File: src/rtl/mod_counter_pkg.sv
// Shared constants and helpers for the programmable mod-M counter family.
// Direction/mode encodings match the up_dn and one_shot input polarities.
package mod_counter_pkg;

  localparam logic DIR_UP       = 1'b1;
  localparam logic DIR_DOWN     = 1'b0;
  localparam logic MODE_WRAP    = 1'b0;
  localparam logic MODE_ONESHOT = 1'b1;

  // Smallest modulus that still produces a counting sequence.
  localparam int MOD_MIN = 2;

  function automatic logic [31:0] clamp_to_mod(input logic [31:0] value,
                                               input logic [31:0] mod);
    return (value >= mod) ? (mod - 32'd1) : value;
  endfunction

endpackage

File: src/rtl/mod_m_counter_prog.sv
// Programmable mod-M up/down counter with load, wrap/one-shot modes and a
// shadowed modulus that is only committed on a wrap or a load.
module mod_m_counter_prog
  import mod_counter_pkg::*;
#(
  parameter int M = 12,
  parameter int N = 4
) (
  input  logic         clk,
  input  logic         reset,
  input  logic         en,
  input  logic         up_dn,
  input  logic         one_shot,
  input  logic         load,
  input  logic [N-1:0] load_val,
  input  logic         mod_wr,
  input  logic [N-1:0] mod_val,
  output logic [N-1:0] count,
  output logic         complete_tick,
  output logic         done,
  output logic         mod_err,
  output logic [N-1:0] mod_act
);

  logic [N-1:0] pending;
  logic         pending_valid;
  logic [N-1:0] mod_eff;
  logic [N-1:0] term_up;
  logic [N-1:0] step_next;
  logic         at_wrap;
  logic         advance;
  logic         hits_term;
  logic         commit;
  logic         mod_ok;

  always_comb begin
    mod_eff   = pending_valid ? pending : mod_act;
    term_up   = mod_act - 1'b1;
    at_wrap   = (up_dn == DIR_UP) ? (count >= term_up) : (count == '0);
    advance   = en && !done && !load;
    step_next = '0;
    if (up_dn == DIR_UP) begin
      step_next = at_wrap ? '0 : count + 1'b1;
    end else begin
      step_next = at_wrap ? mod_eff - 1'b1 : count - 1'b1;
    end
    // A wrap step never lands on the terminal value, so only plain steps can finish a one-shot.
    hits_term = (one_shot == MODE_ONESHOT) && !at_wrap &&
                ((up_dn == DIR_UP) ? (step_next == term_up) : (step_next == '0));
    commit    = load || (advance && at_wrap);
    mod_ok    = (mod_val >= N'(MOD_MIN));
  end

  always_ff @(posedge clk or negedge reset) begin
    if (!reset) begin
      count         <= '0;
      complete_tick <= 1'b0;
      done          <= 1'b0;
    end else begin
      complete_tick <= 1'b0;
      if (load) begin
        count <= N'(clamp_to_mod(32'(load_val), 32'(mod_eff)));
        done  <= 1'b0;
      end else if (advance) begin
        count         <= step_next;
        complete_tick <= at_wrap || hits_term;
        if (hits_term) done <= 1'b1;
      end
      if (one_shot == MODE_WRAP) done <= 1'b0;
    end
  end

  always_ff @(posedge clk or negedge reset) begin
    if (!reset) begin
      mod_act       <= N'(M);
      pending       <= N'(M);
      pending_valid <= 1'b0;
      mod_err       <= 1'b0;
    end else begin
      mod_err <= mod_wr && !mod_ok;
      if (commit && pending_valid) begin
        mod_act       <= pending;
        pending_valid <= 1'b0;
      end
      // A write landing on the commit cycle stays pending for the next period.
      if (mod_wr && mod_ok) begin
        pending       <= mod_val;
        pending_valid <= 1'b1;
      end
    end
  end

endmodule
File: config.mk
export PLATFORM = ihp-sg13g2
export DESIGN_NAME = mod_m_counter_prog
export DESIGN_NICKNAME = d
export VERILOG_FILES = /design/src/rtl/mod_counter_pkg.sv /design/src/rtl/mod_m_counter_prog.sv
export SDC_FILE = /design/constraint.sdc
export NUM_CORES = 1
export LEC_CHECK = 0
export ABC_AREA = 0
export BUFFER_PORTS_ARGS = -buffer_cell sg13g2_buf_4
export CAP_MARGIN = 5
export CORE_UTILIZATION = 40
export CTS_CLUSTER_DIAMETER = 80
export CTS_CLUSTER_SIZE = 8
export DETAILED_ROUTE_END_ITERATION = 7
export PLACE_DENSITY = 0.68
export RECOVER_POWER = 100
export REMOVE_ABC_BUFFERS = 1
export SYNTH_ARGS = -nofsm -noshare
export SYNTH_HDL_FRONTEND = slang
export SYNTH_SLANG_ARGS = --single-unit
File: constraint.sdc
create_clock -name clk -period 2.4 [get_ports clk]
set_input_delay 0.48 -clock clk [delete_from_list [all_inputs] [get_ports clk]]
set_output_delay 0.48 -clock clk [all_outputs]
set_load 0.01 [all_outputs]
* Word level (Yosys, flattened, before mapping)
Index checks and enable logic that the tools add are counted.
Word-level totals: flip-flop bits (word level) 16, input bits 15, output and inout bits 11, word-level logic and storage cells 54
Operators by class: add/subtract/negate cells 5, order comparisons 3, equal/unequal tests 3, muxes and demuxes 17, reductions and logical operators 19
Operators by type and width (count):
- 4-bit two-way mux | 7
- 4-bit by 1-bit subtractor with 4-bit output, second input constant | 4
- 1-bit two-way mux | 10
- 4-bit >= comparator | 2
- 1-bit logical AND | 8
- 4-bit logical NOT | 2
- 3-bit by 1-bit inequality test with 1-bit output, second input constant | 2
- 4-bit by 1-bit adder with 4-bit output, second input constant | 1
- 4-bit equality test | 1
- 4-bit by 2-bit >= comparator with 1-bit output, second input constant | 1
- 1-bit logical NOT | 4
- 2-bit nonzero test | 2
- 1-bit logical OR | 2
- 2-bit AND reduction | 1

* Depth between registers and ports, before layout
depth in word-level cells 12, mapped depth 10, depth with buffers taken out 9

* Least setup slack after synthesis
OpenSTA, ideal clock, no wires.
path type register to register, start point reg count[0], end point reg complete_tick, library setup time 127 ps, data arrival time 1566 ps, required time 2273 ps, path slack 707 ps, stages on the path, launching flop included 9, path buffers 1, period minus slack after synthesis 1693 ps, cell sequence dfrbpq_1 > buf_16 > nor2b_2 > or4_1 > a221oi_1 > a22oi_1 > a221oi_1 > mux4_1 > o21ai_1
On the way: cells in the longest elaborated chain, start to end 10, elaborated cells on any way between the ends 17, classes of those cells 2 x add/sub; 1 x order compare; 1 x eq/ne; 7 x mux; 6 x reduce/logical
RTL lines:
- start: declaration | line mod_m_counter_prog.sv:18 | output logic [N-1:0] count,
- start signal: assignment | line mod_m_counter_prog.sv:62 | count <= N'(clamp_to_mod(32'(load_val), 32'(mod_eff)));
- start signal: assignment | line mod_m_counter_prog.sv:65 | count <= step_next;
- 4-bit >= comparator / 4-bit logical NOT (equally long branches) | line mod_m_counter_prog.sv:39 | at_wrap = (up_dn == DIR_UP) ? (count >= term_up) : (count == '0);
- 1-bit two-way mux | line mod_m_counter_prog.sv:39
- 4-bit two-way mux, on equally long branches | line mod_m_counter_prog.sv:45, mod_m_counter_prog.sv:43
- 4-bit two-way mux | line mod_m_counter_prog.sv:42 | if (up_dn == DIR_UP) begin
- 4-bit equality test / 4-bit logical NOT (equally long branches) | line mod_m_counter_prog.sv:49 | ((up_dn == DIR_UP) ? (step_next == term_up) : (step_next == '0));
- 1-bit two-way mux | line mod_m_counter_prog.sv:49
- 1-bit logical AND | line mod_m_counter_prog.sv:48 | hits_term = (one_shot == MODE_ONESHOT) && !at_wrap &&
- 1-bit logical OR * | line mod_m_counter_prog.sv:66 | complete_tick <= at_wrap || hits_term;
- 1-bit two-way mux * | line mod_m_counter_prog.sv:64 | end else if (advance) begin
- 1-bit two-way mux * | line mod_m_counter_prog.sv:61 | if (load) begin
- end signal: assignment | line mod_m_counter_prog.sv:66
- end: declaration | line mod_m_counter_prog.sv:19 | output logic complete_tick,
Every way passes the cells marked *; elsewhere a longest branch is shown, timed or not. A chain may end at the register's enable or synchronous reset.

* Final worst setup path
start point reg mod_act[1], end point reg complete_tick
On the way: cells in the longest elaborated chain, start to end 11, elaborated cells on any way between the ends 17, classes of those cells 2 x add/sub; 1 x order compare; 1 x eq/ne; 8 x mux; 5 x reduce/logical
RTL lines:
- start: declaration | line mod_m_counter_prog.sv:22 | output logic [N-1:0] mod_act
- start signal: assignment | line mod_m_counter_prog.sv:75 | mod_act <= N'(M);
- start signal: assignment | line mod_m_counter_prog.sv:82 | mod_act <= pending;
- 4-bit by 1-bit subtractor with 4-bit output | line mod_m_counter_prog.sv:38 | term_up = mod_act - 1'b1;
- 4-bit >= comparator | line mod_m_counter_prog.sv:39
- 1-bit two-way mux | line mod_m_counter_prog.sv:39
- 4-bit two-way mux, on equally long branches | line mod_m_counter_prog.sv:45, mod_m_counter_prog.sv:43
- 4-bit two-way mux | line mod_m_counter_prog.sv:42
- 4-bit equality test / 4-bit logical NOT (equally long branches) | line mod_m_counter_prog.sv:49
- 1-bit two-way mux | line mod_m_counter_prog.sv:49
- 1-bit logical AND | line mod_m_counter_prog.sv:48
- 1-bit logical OR * | line mod_m_counter_prog.sv:66
- 1-bit two-way mux * | line mod_m_counter_prog.sv:64
- 1-bit two-way mux * | line mod_m_counter_prog.sv:61
Marks and branches as above.

==> impl_metrics.yaml <==
synthesis:
  ys_dominant_reg_cell: "dfrbpq_1"
  synth_area_um2: 2495
  synth.avg_cell_area_um2: 14.18
  synth_most_common_cell: "nor2_1"
  synth_area_leader_cell: "dfrbpq_1"
  synth_top_area_frac: 0.3142
  seq_area_frac_synth: 0.3142
  ys_types: 31
  ys_warn_count: 1
  netlist_top_cells_count: "nor2_1 (18), o21ai_1 (17), dfrbpq_1 (16), mux2_1 (16), nand2_1 (15)"
  yosys-top-cells-area: "dfrbpq_1 (31%), mux2_1 (12%), o21ai_1 (6.2%)"
  post_synth_inst_count: 176
  synth-seq-cells: 16
global_routing:
  gr-total-overflow: 0
  grt_pass1_vias: 1362
  grt_pass1_wl_um: 8791
  grt_util_all_layers: 0.06200
  grt_max_degree: 9
  antenna_found_initial: 0
sta:
  fmax_mhz: 502.5
  rsz0062_at_grt: "false"
  max_slew_margin: 0.8764
  min_period_over_period: 0.8292
  setup_viol_count_final: 0
  finalMaxSlewViolations: 0
  fin_tns_setup_ns: 0
  worst_pin_slew_ns: 0.3099
  hold_viol: 0
  fanout_violations: 0
  finClkSkew_ns: 0.006806
  final.min_clock_period_ns: 1.990
layout:
  final_cells: 209
  final_area_um2: 2876
  syn2layout_area_growth_pct: 15.27
  final_nets: 226
  layout-drive-gt1-share: 0.1053
  num_antenna_cells: 0
floorplan:
  io_pins: 26
  start_util: 0.4218
  die_y_um: 114.0
  die-width_um: 114.0
  fp.dieArea_um2: 12990
  tap_cells: 0
  fp.coreArea_um2: 5915
  rows: 20
route:
  wl_metal3_um: 2376
  first_iter_violations: 159
  via_per_inst: 6.545
  wl_metal4_um: 253
  vias: 1368
  routed_wl_um: 5401
  final_antenna_net_count: 0
  dr.pass1.iters: 4
  drt-metal2-wl_um: 2771
  wl_per_cell_um: 25.84
  drc: 0
pwr:
  max-vdd-ir-drop_mv: 4.227
  comb_power_share: 0.532
  p_leak_nw: 200.3
  clkPwrFrac: 0.098
  p_sw_w: 0.0005294
  seqPwrFrac: 0.370
  powerDensity_nw_per_um2: 494.8
  p_int_w: 0.0008933
  switching_share: 0.3721
hold_path:
  hold_class: "reg -> reg"
clocking:
  cts_resized: 0
  cts_tree: "done"
  hold_buffers: 0
  ctsRootBufferMaster: "buf_4"
  cts.clk_slew.worst_paths_ns: 0.04
  cts_setup_buffers: 0
  h-tree-depth: 2
  cts.sinks: 16
  cts_buffers: 5
  clk_latency_ns: 0.19
  cts_max_path_buffers: 2
critical_path:
  critPathKind: "reg -> reg"
  cp_data_arrival_time_ns: 2.05
  crit_path_max_fanout: 8
  required_ns: 2.46
  start_kind: "flop"
  crit_path_end_kind: "flop"
place:
  dp_hpwl_um: 4417
  gp_congestion: 0.5224
  dp.cells: 204
  placed_area_um2: 2825
  io_buffer_count: 25
status:
  status: "finished clean"
run:
  cap_violations: 0
[final timing paths]
path	end	startpoint	slack, ns	cells after the start
min in group asynchronous	pending_valid	reset	0.55	1
max	complete_tick	mod_act[1]	0.41	10
min	mod_act[3]	pending[3]	0.33	1
min reg2reg	mod_act[3]	pending[3]	0.33	1
max in group asynchronous	pending[2]	reset	1.59	2
max reg2reg	complete_tick	mod_act[1]	0.41	10
[sequential cells by signal, summed over array words and instances (netlist names)]
signal	cells
pending_valid	1
complete_tick	1
done	1
mod_act	4
pending	4
mod_err	1
count	4
[stage by stage]
step / hold slack [ns] / total power (W) / setup slack [ns] / utilization
floorplan: 0.2909 / 0.001041 / 0.7263 / -
global placement: 0.3105 / 0.001280 / 0.5210 / 0.4776
detailed placement: 0.3214 / 0.001299 / 0.4881 / 0.4776
CTS: 0.3314 / 0.001441 / 0.4693 / 0.4899
global route: 0.3499 / 0.001528 / 0.3058 / 0.4862
finish: 0.3317 / 0.001423 / 0.4099 / 0.4862
[worst max-delay path, stage by stage, from the launching register on]
cell and delay (ns):
dfrbpq_1 0.20, buf_1 0.16, nor2_1 0.15, nand2_1 0.15
a221oi_1 0.21, a21o_1 0.19, and3_1 0.21, mux2_1 0.20
nor4_1 0.23, a21oi_1 0.12, o21ai_1 0.05
[power groups by stage]
stage	combinational, W	sequential (W)	clock, W
CTS	0.000771	0.000529	0.000142
global placement	0.000749	0.000531	0
finish	0.000757	0.000527	0.000140
global route	0.000836	0.000538	0.000154
detailed placement	0.000767	0.000532	0
floorplan	0.000490	0.000551	0
[area by class of cell]
class / instances / area [um^2]
Clock buffer: 5 / 72.58
Fill cell: 377 / 3039
Inverter: 10 / 56.25
Multi-Input combinational cell: 143 / 1550
Sequential cell: 16 / 783.8
Timing Repair Buffer: 35 / 413.7
[layer usage]
metal,track usage,vias to the layer above,part of all wire
Metal1,-,694,-
Metal2,0.1642,621,0.51
Metal3,0.09241,53,0.44
Metal4,0,0,0.047
Metal5,0,-,0
[kinds of logic (layout without fill, tap and decap cells)]
| logic type | count (synthesis) | in the layout | synth area share |
|---|---|---|---|
| AND/OR/NAND/NOR | 72 | 72 | 0.2502 |
| XOR/XNOR | 9 | 9 | 0.05237 |
| buffers and inverters | 17 | 50 | 0.06473 |
| flip-flops | 16 | 16 | 0.3142 |
| AO/OA/AOI/OAI | 44 | 44 | 0.1788 |
| multiplexers | 18 | 18 | 0.1396 |
[placed cells by master, fill, tap and decap left out, types with 5 or more instances in the layout]
master and instances:
a21o_1 7, a21oi_1 12, a22oi_1 6, buf_1 13, buf_4 17, dfrbpq_1 16
dlygate4sd2_1 10, inv_1 9, mux2_1 16, nand2_1 15, nand2b_1 9, nor2_1 18
nor2b_1 7, o21ai_1 17, xnor2_1 5
(Power assumes the default switching activity.)
